`config.mk`:
```
export PLATFORM = ihp-sg13g2
export DESIGN_NAME = compare_arbiter_flat
export DESIGN_NICKNAME = d
export VERILOG_FILES = /design/src/rtl/compare_arbiter_if.sv /design/src/rtl/compare_arbiter.sv /design/src/flat_wrapper.sv
export SDC_FILE = /design/constraint.sdc
export NUM_CORES = 1
export LEC_CHECK = 0
export BUFFER_PORTS_ARGS = -buffer_cell sg13g2_buf_2
export CAP_MARGIN = 10
export CORE_MARGIN = 20
export CORE_UTILIZATION = 52
export DETAILED_ROUTE_END_ITERATION = 7
export MAX_ROUTING_LAYER = Metal4
export PLACE_DENSITY = 0.86
export SLEW_MARGIN = 20
export SYNTH_ARGS = -nofsm -noshare
export SYNTH_HDL_FRONTEND = slang
export SYNTH_SLANG_ARGS = --single-unit
export TNS_END_PERCENT = 1
```
`constraint.sdc`:
```
create_clock -name clk -period 3.9 [get_ports clk]
set_clock_uncertainty 0.15 [all_clocks]
set_input_delay 0.195 -clock clk [delete_from_list [all_inputs] [get_ports clk]]
set_output_delay 0.195 -clock clk [all_outputs]
set_load 0.05 [all_outputs]
```
`src/rtl/compare_arbiter_if.sv`:
```
// Bundle between the requesters, the shared comparator and compare_arbiter.
// The slave modport is the arbiter's view; master is the requester/comparator side.
interface compare_arbiter_if #(
    parameter int WIDTH = 4,
    parameter int NREQ  = 4
);
    localparam int IDW = (NREQ > 1) ? $clog2(NREQ) : 1;

    logic [NREQ-1:0]       req;
    logic [NREQ*WIDTH-1:0] a_in;
    logic [NREQ*WIDTH-1:0] b_in;
    logic [NREQ-1:0]       ack;
    logic                  res_lt;
    logic                  res_eq;
    logic                  res_gt;
    logic [IDW-1:0]        res_id;
    logic                  busy;
    logic                  err;
    logic [WIDTH-1:0]      cmp_a;
    logic [WIDTH-1:0]      cmp_b;
    logic                  cmp_lt;
    logic                  cmp_eq;
    logic                  cmp_gt;

    modport slave (
        input  req, a_in, b_in, cmp_lt, cmp_eq, cmp_gt,
        output ack, res_lt, res_eq, res_gt, res_id, busy, err, cmp_a, cmp_b
    );

    modport master (
        output req, a_in, b_in, cmp_lt, cmp_eq, cmp_gt,
        input  ack, res_lt, res_eq, res_gt, res_id, busy, err, cmp_a, cmp_b
    );
endinterface

```
`src/rtl/compare_arbiter.sv`:
```
// Round-robin sharing of one combinational comparator between NREQ requesters.
// state | meaning
// IDLE  | sample req, pick next requester, load comparator operands
// WAIT  | comparator settled: capture result, pulse ack, advance pointer
// DONE  | ack low again, return to IDLE
module compare_arbiter #(
    parameter int WIDTH = 4,
    parameter int NREQ  = 4
) (
    input  logic                clk,
    input  logic                rst,
    compare_arbiter_if.slave    bus
);
    localparam int IDW = (NREQ > 1) ? $clog2(NREQ) : 1;

    typedef enum logic [1:0] {S_IDLE, S_WAIT, S_DONE} state_t;

    state_t           state_q, state_d;
    logic [IDW-1:0]   gnt_q, gnt_d;
    logic [IDW-1:0]   last_q, last_d;
    logic [WIDTH-1:0] cmp_a_q, cmp_a_d;
    logic [WIDTH-1:0] cmp_b_q, cmp_b_d;
    logic             res_lt_q, res_lt_d;
    logic             res_eq_q, res_eq_d;
    logic             res_gt_q, res_gt_d;
    logic [IDW-1:0]   res_id_q, res_id_d;
    logic [NREQ-1:0]  ack_q, ack_d;
    logic             busy_q, busy_d;
    logic             err_q, err_d;

    logic [IDW-1:0]   pick;
    logic             found;
    int               cand;
    logic [IDW-1:0]   cand_idx;
    logic             onehot;

    // Search upward from last+1 so the most recently served requester goes last.
    always_comb begin
        pick     = '0;
        found    = 1'b0;
        cand     = 0;
        cand_idx = '0;
        for (int i = 1; i <= NREQ; i++) begin
            cand     = (int'(last_q) + i) % NREQ;
            cand_idx = IDW'(cand);
            if (!found && bus.req[cand_idx]) begin
                found = 1'b1;
                pick  = cand_idx;
            end
        end
    end

    assign onehot = ({bus.cmp_lt, bus.cmp_eq, bus.cmp_gt} == 3'b100) ||
                    ({bus.cmp_lt, bus.cmp_eq, bus.cmp_gt} == 3'b010) ||
                    ({bus.cmp_lt, bus.cmp_eq, bus.cmp_gt} == 3'b001);

    always_comb begin
        state_d  = state_q;
        gnt_d    = gnt_q;
        last_d   = last_q;
        cmp_a_d  = cmp_a_q;
        cmp_b_d  = cmp_b_q;
        res_lt_d = res_lt_q;
        res_eq_d = res_eq_q;
        res_gt_d = res_gt_q;
        res_id_d = res_id_q;
        ack_d    = '0;
        err_d    = err_q;
        case (state_q)
            S_IDLE: begin
                if (found) begin
                    gnt_d   = pick;
                    cmp_a_d = bus.a_in[int'(pick)*WIDTH +: WIDTH];
                    cmp_b_d = bus.b_in[int'(pick)*WIDTH +: WIDTH];
                    state_d = S_WAIT;
                end
            end
            S_WAIT: begin
                res_lt_d      = bus.cmp_lt;
                res_eq_d      = bus.cmp_eq;
                res_gt_d      = bus.cmp_gt;
                res_id_d      = gnt_q;
                ack_d[gnt_q]  = 1'b1;
                last_d        = gnt_q;
                if (!onehot) err_d = 1'b1;
                state_d       = S_DONE;
            end
            S_DONE:  state_d = S_IDLE;
            default: state_d = S_IDLE;
        endcase
        busy_d = (state_d != S_IDLE);
    end

    always_ff @(posedge clk or posedge rst) begin
        if (rst) begin
            state_q  <= S_IDLE;
            gnt_q    <= '0;
            last_q   <= IDW'(NREQ - 1);
            cmp_a_q  <= '0;
            cmp_b_q  <= '0;
            res_lt_q <= 1'b0;
            res_eq_q <= 1'b0;
            res_gt_q <= 1'b0;
            res_id_q <= '0;
            ack_q    <= '0;
            busy_q   <= 1'b0;
            err_q    <= 1'b0;
        end else begin
            state_q  <= state_d;
            gnt_q    <= gnt_d;
            last_q   <= last_d;
            cmp_a_q  <= cmp_a_d;
            cmp_b_q  <= cmp_b_d;
            res_lt_q <= res_lt_d;
            res_eq_q <= res_eq_d;
            res_gt_q <= res_gt_d;
            res_id_q <= res_id_d;
            ack_q    <= ack_d;
            busy_q   <= busy_d;
            err_q    <= err_d;
        end
    end

    assign bus.ack    = ack_q;
    assign bus.res_lt = res_lt_q;
    assign bus.res_eq = res_eq_q;
    assign bus.res_gt = res_gt_q;
    assign bus.res_id = res_id_q;
    assign bus.busy   = busy_q;
    assign bus.err    = err_q;
    assign bus.cmp_a  = cmp_a_q;
    assign bus.cmp_b  = cmp_b_q;
endmodule

```
`src/flat_wrapper.sv`:
```
// flat-port wrapper written by rule: the top's interface ports become plain ports
module compare_arbiter_flat 
#(
    parameter int WIDTH = 4,
    parameter int NREQ  = 4
)
  (clk, rst, bus_req, bus_a_in, bus_b_in, bus_cmp_lt, bus_cmp_eq, bus_cmp_gt, bus_ack, bus_res_lt, bus_res_eq, bus_res_gt, bus_res_id, bus_busy, bus_err, bus_cmp_a, bus_cmp_b);
  compare_arbiter_if #(.WIDTH(WIDTH), .NREQ(NREQ)) bus_i ();
  input  logic clk;
  input  logic rst;
  input wire logic [$bits(bus_i.req)-1:0] bus_req;
  input wire logic [$bits(bus_i.a_in)-1:0] bus_a_in;
  input wire logic [$bits(bus_i.b_in)-1:0] bus_b_in;
  input wire logic [$bits(bus_i.cmp_lt)-1:0] bus_cmp_lt;
  input wire logic [$bits(bus_i.cmp_eq)-1:0] bus_cmp_eq;
  input wire logic [$bits(bus_i.cmp_gt)-1:0] bus_cmp_gt;
  output wire logic [$bits(bus_i.ack)-1:0] bus_ack;
  output wire logic [$bits(bus_i.res_lt)-1:0] bus_res_lt;
  output wire logic [$bits(bus_i.res_eq)-1:0] bus_res_eq;
  output wire logic [$bits(bus_i.res_gt)-1:0] bus_res_gt;
  output wire logic [$bits(bus_i.res_id)-1:0] bus_res_id;
  output wire logic [$bits(bus_i.busy)-1:0] bus_busy;
  output wire logic [$bits(bus_i.err)-1:0] bus_err;
  output wire logic [$bits(bus_i.cmp_a)-1:0] bus_cmp_a;
  output wire logic [$bits(bus_i.cmp_b)-1:0] bus_cmp_b;
  assign bus_i.req = bus_req;
  assign bus_i.a_in = bus_a_in;
  assign bus_i.b_in = bus_b_in;
  assign bus_i.cmp_lt = bus_cmp_lt;
  assign bus_i.cmp_eq = bus_cmp_eq;
  assign bus_i.cmp_gt = bus_cmp_gt;
  assign bus_ack = bus_i.ack;
  assign bus_res_lt = bus_i.res_lt;
  assign bus_res_eq = bus_i.res_eq;
  assign bus_res_gt = bus_i.res_gt;
  assign bus_res_id = bus_i.res_id;
  assign bus_busy = bus_i.busy;
  assign bus_err = bus_i.err;
  assign bus_cmp_a = bus_i.cmp_a;
  assign bus_cmp_b = bus_i.cmp_b;
  compare_arbiter #(.WIDTH(WIDTH), .NREQ(NREQ)) u_core (.clk(clk), .rst(rst), .bus(bus_i));
endmodule
```
==> results of run 1 <==
==> worst max-delay path, stage by stage, from the launching register on <==
cell and delay (ps):
dfrbpq_1 240, mux2_1 160, a22oi_1 60, o21ai_1 90, buf_1 230, buf_1 250
mux2_1 220, a22oi_1 90, nand2_1 60
==> per-layer routing <==
| layer | global-route usage | part of all wire | vias to the layer above |
|---|---|---|---|
| Metal2 | 0.170 | 0.61 | 465 |
| Metal4 | 0 | 0.0078 | 0 |
| Metal3 | 0.0902 | 0.39 | 13 |
| Metal1 | - | - | 549 |
| Metal5 | - | 0 | - |
==> worst paths after layout <==
path	start	to	slack, ps	cells past startpoint
min in group asynchronous	rst	u_core.bus.res_eq	120	2
max	u_core.last_q[1]	u_core.bus.cmp_b[1]	2240	8
min	bus_cmp_eq	u_core.bus.res_eq	60	2
max in group asynchronous	rst	u_core.last_q[1]	2940	4
max reg2reg	u_core.last_q[1]	u_core.bus.cmp_b[1]	2240	8
min reg2reg	u_core.bus.err	u_core.bus.err	150	1
==> per-stage QoR <==
step | util | total power, mW
6_report | 0.715 | 1.08
5_1_grt | 0.715 | 1.13
4_1_cts | 0.715 | 1.08
3_5_place_dp | 0.699 | 1.01
3_3_place_gp | 0.699 | 0.987
2_1_floorplan | - | 0.893
==> area by class of cell <==
class / instances / area (µm²) / share of cell area
Clock buffer: 5 / 45.4 / 0.0161
Clock inverter: 3 / 16.3 / 0.00579
Inverter: 3 / 16.3 / 0.00579
Multi-Input combinational cell: 78 / 925 / 0.328
Sequential cell: 25 / 1220 / 0.434
Timing Repair Buffer: 67 / 593 / 0.210
==> logic make-up (layout without fill, tap and decap cells) <==
group	after synthesis	in the layout	share of synthesized area
simple gates	36	36	0.137
flops	25	25	0.545
mux	22	22	0.178
buf+inv	8	78	0.0436
xor+xnor	1	1	0.00646
compound gates	19	19	0.0903
==> power by group through the flow <==
stage	clock network, mW	registers (mW)	logic [mW]
detailed placement	0	0.554	0.454
CTS	0.0825	0.547	0.455
finish	0.0811	0.547	0.452
floorplan	0	0.676	0.217
global placement	0	0.550	0.437
global route	0.0940	0.554	0.483
==> sequential cells by signal, summed over array words and instances, names as in the netlist <==
signal	cells
u_core.bus.ack	4
u_core.bus.cmp_a	4
u_core.bus.cmp_b	4
u_core.bus.res_id	2
u_core.gnt_q	2
u_core.last_q	2
u_core.state_q	2
u_core.bus.busy	1
u_core.bus.err	1
u_core.bus.res_eq	1
u_core.bus.res_gt	1
u_core.bus.res_lt	1
==> cell usage in the layout (no fill, tap or decap), types with 2 or more instances in the layout <==
cell       n
a22oi_1    9
nand2_1   19
a21o_1     4
mux2_1    22
nor2b_1    2
buf_1      8
dfrbpq_1  25
nand2b_1   3
buf_2     64
o21ai_1    5
inv_1      6
and2_1     4
==> results by group, run 1 <==
Pwr
  – Net Sw Power: 0.372 mW
  – Switching power share of the total: 0.345
  – Sequential share of power: 0.507
  – P_leak: 87.8 nW
  – Combinational Power Share: 0.418
  – VDD IR max: 0.00357 V
  – Clock network fraction of total power: 0.075
  – P_int: 0.708 mW
  – Power per cell area: 383 nW/µm²

Flow run
  – Max-cap violations: 0

Critical path
  – Crit path launch type: flip-flop
  – Required @ worst endpoint: 3840 ps
  – Worst Setup End Kind: flip-flop
  – Kind of critical path: flip-flop to flip-flop
  – CP max FO: 8
  – Critical Path AT: 1600 ps

CTS
  – CTS clk-pin slew, worst paths: 80 ps
  – H-Tree Level Count: 2
  – Post-CTS Repair Setup Buffers: 0
  – CTS tree: done
  – Root buffer cell: buf_2
  – Sink Count: 25
  – Post-cts resize count: 0
  – Cts hold-fix bufs: 0
  – Clock latency on the worst-skew pair: 200 ps
  – Num CTS Buffers: 5
  – Clk buf depth: 2

Synth
  – Synth Cell Area: 2250 µm²
  – Top FF cell, synth: dfrbpq_1
  – Part of the Yosys area used for sequential elements: 0.545
  – Seq cells post-synth: 25
  – Count leader, synth: dfrbpq_1
  – Synth top area cells: dfrbpq_1, mux2_1, nand2_1, a22oi_1, a21o_1
  – Synth top area share: 0.545
  – Area leader, netlist: dfrbpq_1
  – Post-synthesis net count: 152
  – Mean Syn Cell Area: 20.3 µm²
  – Yosys warns: 1
  – Synth top cells by count: dfrbpq_1, mux2_1, nand2_1, a22oi_1, o21ai_1
  – Count of unique library cells instantiated by Yosys: 23
  – Syn Inst Count: 111

STA
  – Final min period: 1660 ps
  – Final period utilization: 0.426
  – Worst-Margin Slew: 238 ps
  – Setup_tns: 0 ps
  – Max-fanout violation count: 0
  – Slew headroom: 0.905
  – Setup violators final: 0
  – Final hold vios: 0
  – Final Max Tran Viols: 0
  – Fmax: 0.602 GHz
  – Post-route setup slack: 2240 ps
  – RSZ-0062 raised after global routing: false
  – Worst hold slack: 57.4 ps

Detailed routing
  – DRT Metal2 WL: 3020 µm
  – Antenna viol nets, final: 0
  – Drt total wl: 4970 µm
  – Metal4 wire len: 39 µm
  – # DRC: 0
  – DR vias: 1027
  – WL/cell: 27.5 µm
  – Metal3 WL: 1920 µm
  – First-pass DRT Iterations: 3
  – Initial DRC Count: 39
  – Vias per cell: 5.67

Die
  – Die X: 106 µm
  – Tap cells: 0
  – Row count: 16
  – Die Y: 106 µm
  – Boundary Pins: 60
  – Core ar.: 3950 µm²
  – Die Area: 11200 µm²
  – Starting Density: 0.569

Place
  – DP Area: 2760 µm²
  – Pre-CTS WS: 2120 ps
  – Detailed placement HPWL: 4210 µm
  – # placed instances: 173
  – Buffers on Ports: 59
  – RePlAce Congestion: 0.746

Hold path
  – Worst Hold Class: input port to flip-flop

Global routing
  – Global route total overflow: 0
  – Pin count of the biggest net entering global routing: 9
  – Initial antenna violation count: 0
  – First-pass GRT wire length: 7330 µm
  – Overall Global Routing Usage: 0.0872
  – Number of global-route vias before repair: 1088

Layout
  – Area delta synth->final: 25.5%
  – N_diodes: 0
  – Filler instances: 189
  – Final instance area: 2820 µm²
  – Finished Layout Cells: 181
  – Final #Nets: 221
  – Layout cell share with drive strength beyond 1: 0.359

Status
  – Status: complete, no violations
(Power assumes the default switching activity.)
==> run 2: changes to the inputs <==
Settings changed: CORE_UTILIZATION 52 to 43, PLACE_DENSITY 0.86 to 0.76.
Clock period 3.9 ns to 1.43 ns, I/O delays scaled along.
==> run 2 against run 1 <==
Against the previous run: final cell count increased by 6.1%; die area rose by 13%; largest power group unchanged; non-clock buffer count is 11 higher.
==> results by group, run 2 (synthesis results as in run 1) <==
Critical path
  – Critical Path AT: 1240 ps
  – Buf+Inv Stages, Crit Path: 1
  – CP max FO: 7
  – CP max stage delay: 250 ps
  – Crit path launch type: flip-flop
  – Max stage delay cell, worst path: dfrbpq_1
  – Kind of critical path: flip-flop to flip-flop
  – Required @ worst endpoint: 1360 ps
  – Cell family with most CP delay: multiplexers
  – Worst Setup End Kind: flip-flop
  – Critical-path cell list: mux2_1 > a22oi_1 > o21ai_1 > buf_2 > mux2_1 > a22oi_1 > nand2_1

STA
  – RSZ-0062 raised after global routing: false
  – Final hold vios: 0
  – Max-fanout violation count: 0
  – Final min period: 1310 ps
  – Slew headroom: 0.920
  – Worst-Margin Slew: 199 ps
  – Setup_tns: 0 ps
  – Final period utilization: 0.918
  – Final Max Tran Viols: 0
  – Fmax: 0.762 GHz
  – Setup violators final: 0

Global routing
  – Initial antenna violation count: 0
  – First-pass GRT wire length: 7990 µm
  – Pin count of the biggest net entering global routing: 9
  – Number of global-route vias before repair: 1210
  – Overall Global Routing Usage: 0.0824
  – Global route total overflow: 0

Detailed routing
  – Initial DRC Count: 77
  – Antenna viol nets, final: 0
  – WL/cell: 26.2 µm
  – # DRC: 0
  – DR vias: 1054
  – Vias per cell: 5.49
  – First-pass DRT Iterations: 4
  – Drt total wl: 5030 µm

Pwr
  – Power per cell area: 997 nW/µm²
  – Combinational Power Share: 0.411
  – VDD IR max: 0.00603 V
  – Net Sw Power: 0.996 mW
  – Switching power share of the total: 0.330
  – Pwr Total: 3.02 mW
  – P_int: 2.03 mW
  – Sequential share of power: 0.496
  – P_leak: 141 nW
  – Clock network fraction of total power: 0.093

Die
  – Starting Density: 0.459
  – Die Y: 112 µm
  – Die Area: 12600 µm²
  – Boundary Pins: 60
  – Die X: 112 µm
  – Tap cells: 0
  – Row count: 18
  – Core ar.: 4900 µm²

Layout
  – N_diodes: 0
  – Area delta synth->final: 34.9%
  – Final #Nets: 232
  – Commonest non-fill, non-tap cell in the layout: buf_2
  – Commonest non-fill, non-tap cells in the layout: buf_2, dfrbpq_1, mux2_1
  – Layout cell share with drive strength beyond 1: 0.359
  – Filler instances: 238

CTS
  – Clock latency on the worst-skew pair: 190 ps
  – Root buffer cell: buf_4
  – Post-CTS Repair Setup Buffers: 0
  – Clk buf depth: 2
  – Num CTS Buffers: 5
  – Sink Count: 25
  – CTS clk-pin slew, worst paths: 50 ps
  – H-Tree Level Count: 2
  – CTS tree: done

Place
  – Detailed placement HPWL: 4110 µm
  – RePlAce Congestion: 0.766
  – Buffers on Ports: 59

Flow run
  – Max-cap violations: 0

Hold path
  – Worst Hold Class: input port to flip-flop

Status
  – Status: complete, no violations
-- run 2: worst paths after layout --
path | startpoint | endpoint | slack [ps] | cells after the start
worst max-delay path | u_core.last_q[1] | u_core.bus.cmp_a[1] | 120 | 7
worst min-delay path | bus_b_in[0] | u_core.bus.cmp_b[0] | 6 | 4
worst max register to register | u_core.last_q[1] | u_core.bus.cmp_a[1] | 120 | 7
worst min register to register | u_core.bus.err | u_core.bus.err | 150 | 1
max in group asynchronous | rst | u_core.bus.ack[2] | 680 | 4
min in group asynchronous | rst | u_core.bus.cmp_a[3] | 90 | 2
-- run 2: timing repair --
action / 4_1_cts / 5_1_grt
gates resized for setup: 0 / 2
hold buffers: 10 / 0
setup endpoints to repair: 0 / 1
hold endpoints to repair: 8 / 0
-- run 2: power by group through the flow --
stage	clock (mW)	sequential [mW]	combinational [mW]
after detailed placement	0	1.51	1.23
after floorplan	0	1.84	0.591
after global placement	0	1.50	1.20
after global routing	0.313	1.52	1.34
final	0.282	1.50	1.24
after CTS	0.289	1.50	1.25
-- run 2: final cells by class --
class / instances / area (µm²) / share of cell area
Multi-Input combinational cell: 78 / 925 / 0.305
Clock inverter: 3 / 16.3 / 0.00539
Timing Repair Buffer: 78 / 777 / 0.256
Inverter: 3 / 16.3 / 0.00539
Clock buffer: 5 / 72.6 / 0.0239
Sequential cell: 25 / 1220 / 0.404
-- run 2: worst register-to-register path, stage by stage (launching register included) --
cell      delay [ps]
dfrbpq_1         250
mux2_1           190
a22oi_1           90
o21ai_1          100
buf_2            140
mux2_1           140
a22oi_1           80
nand2_1           60
-- run 2: per-layer routing --
layer / routed length, µm / GRT usage / vias to the layer above / part of all wire
Metal4: 149 / 0.00545 / 0 / 0.030
Metal5: 0 / - / - / 0
Metal2: 2700 / 0.148 / 468 / 0.54
Metal1: - / - / 570 / -
Metal3: 2170 / 0.0906 / 16 / 0.43
-- run 2: per-stage QoR --
step / area (µm²) / util / instances / hold WS [ps] / setup WS, ps
5_1_grt: 3030 / 0.619 / 192 / 11.0 / 37.2
6_report: 3030 / 0.619 / 192 / 6.37 / 117
3_3_place_gp: 2770 / 0.566 / 174 / 128 / 155
2_1_floorplan: 2250 / - / 111 / 52.8 / 202
3_5_place_dp: 2770 / 0.566 / 174 / 135 / 88.6
4_1_cts: 3020 / 0.617 / 192 / 1.78 / 81.6
==> run 3: changes to the inputs <==
Settings changed: SETUP_SLACK_MARGIN set to 0.2.
==> run 3 against run 2 <==
Against the previous run: die area unchanged; clock-buffer cell count unchanged; wire length up 1.0%; global-route usage about the same; critical path type unchanged; critical endpoint is now u_core.bus.cmp_b[0]; largest power group unchanged.
==> results by group, run 3 (synthesis results as in run 1) <==
Detailed routing
  – WL/cell: 26.7 µm
  – Initial DRC Count: 80
  – # DRC: 0
  – Vias per cell: 5.66
  – Drt total wl: 5080 µm
  – First-pass DRT Iterations: 4
  – Antenna viol nets, final: 0
  – DR vias: 1075

Critical path
  – Required @ worst endpoint: 1360 ps
  – Crit path launch type: flip-flop
  – Max stage delay cell, worst path: dfrbpq_2
  – Worst Setup End Kind: flip-flop
  – CP max stage delay: 220 ps
  – CP max FO: 8
  – Kind of critical path: flip-flop to flip-flop
  – Critical Path AT: 1180 ps
  – Critical-path cell list: mux2_1 > a22oi_1 > o21ai_1 > buf_4 > mux2_1 > a22oi_1 > nand2_1

Layout
  – Commonest non-fill, non-tap cell in the layout: buf_2
  – FF+latch area: 1230 µm²
  – Commonest non-fill, non-tap cells in the layout: buf_2, dfrbpq_1, mux2_1
  – Finished Layout Cells: 190
  – Final #Nets: 230
  – Filler instances: 240
  – Layout cell share with drive strength beyond 1: 0.368
  – Area delta synth->final: 33.1%
  – N_diodes: 0
  – Area occupied by multi-input gates: 925 µm²

Die
  – Core ar.: 4900 µm²
  – Die X: 112 µm
  – Die Area: 12600 µm²
  – Boundary Pins: 60
  – Tap cells: 0
  – Starting Density: 0.459
  – Row count: 18
  – Die Y: 112 µm

STA
  – Slew headroom: 0.920
  – Worst-Margin Slew: 200 ps
  – Worst hold slack: 5.17 ps
  – Final Max Tran Viols: 0
  – Setup_tns: 0 ps
  – Setup violators final: 0
  – Final min period: 1250 ps
  – Final hold vios: 0
  – RSZ-0062 raised after global routing: true
  – Post-route setup slack: 177 ps
  – Max-fanout violation count: 0
  – Fmax: 0.798 GHz
  – Final period utilization: 0.876

Hold path
  – Worst Hold Class: input port to flip-flop

Pwr
  – P_leak: 143 nW
  – Sequential share of power: 0.496
  – Pwr Total: 3.03 mW
  – Net Sw Power: 1.00 mW
  – Combinational Power Share: 0.411
  – Power per cell area: 1010 nW/µm²
  – Switching power share of the total: 0.331
  – P_int: 2.03 mW
  – VDD IR max: 0.00649 V
  – Clock network fraction of total power: 0.093

CTS
  – Clock latency on the worst-skew pair: 190 ps
  – H-Tree Level Count: 2
  – Clk buf depth: 2
  – Root buffer cell: buf_4
  – Num CTS Buffers: 5
  – CTS tree: done
  – Sink Count: 25
  – CTS clk-pin slew, worst paths: 50 ps

Place
  – Pre-CTS WS: 88.6 ps
  – RePlAce Congestion: 0.766
  – Buffers on Ports: 59
  – # placed instances: 174
  – Detailed placement HPWL: 4110 µm

Global routing
  – Overall Global Routing Usage: 0.0828
  – Pin count of the biggest net entering global routing: 9
  – Initial antenna violation count: 0
  – Global route total overflow: 0
  – Number of global-route vias before repair: 1207
  – First-pass GRT wire length: 7970 µm

Flow run
  – Max-cap violations: 0

Status
  – Status: complete, no violations
run 3: changes by cell type in the layout (fill, tap and decap cells not counted), sizes merged:
cell,delta
dlygate4sd3,-3
buf,+1
run 3: worst max-delay path, delay by kind of cell, from the launching register on:
family	cells	cell delay (ps)
AOI/OAI and AO/OA	3	200
muxes	2	310
buffers and inverters	1	180
and+or+nand+nor	1	60
DFF	1	220
run 3: repair_timing:
action	CTS	global route
setup buffers	0	1
hold endpoints to repair	6	0
hold buffers	7	0
resized for setup	3	0
endpoints found under the setup margin	8	8
pin swaps	3	2
run 3: layout make-up:
type                       instances  area share
multi-input combinational         78       0.309
timing repair buffer              76       0.246
inverter                           3     0.00546
sequential                        25       0.410
clock buffer                       5      0.0243
clock inverter                     3     0.00546
run 3: stage by stage:
stage | cell area (µm²) | util
CTS | 2980 | 0.609
global route | 2990 | 0.611
floorplan | 2250 | -
finish | 2990 | 0.611
detailed placement | 2770 | 0.566
global placement | 2770 | 0.566
run 3: per-layer routing:
metal   part of all wire  wire (µm)  up-vias  track usage
Metal5                 0          0        -            -
Metal4             0.038        194        0      0.00545
Metal3              0.43       2200       29       0.0915
Metal2              0.53       2690      480        0.149
Metal1                 -          -      566            -
run 3: path summary, 6_finish.rpt:
path,end,depth (start not counted),from,slack (ps)
setup / recovery,u_core.bus.cmp_b[0],7,u_core.last_q[1],180
hold / removal,u_core.bus.cmp_b[0],4,bus_b_in[4],5
setup reg to reg,u_core.bus.cmp_b[0],7,u_core.last_q[1],180
hold reg to reg,u_core.bus.err,1,u_core.bus.err,150
max in group asynchronous,u_core.bus.ack[2],4,rst,680
min in group asynchronous,u_core.bus.cmp_a[3],2,rst,90
run 3: power groups by stage:
stage | Sequential (mW) | Combinational [mW] | Clock (mW)
3_5_place_dp | 1.51 | 1.23 | 0
6_report | 1.50 | 1.25 | 0.283
3_3_place_gp | 1.50 | 1.20 | 0
5_1_grt | 1.53 | 1.34 | 0.313
2_1_floorplan | 1.84 | 0.591 | 0
4_1_cts | 1.51 | 1.25 | 0.289
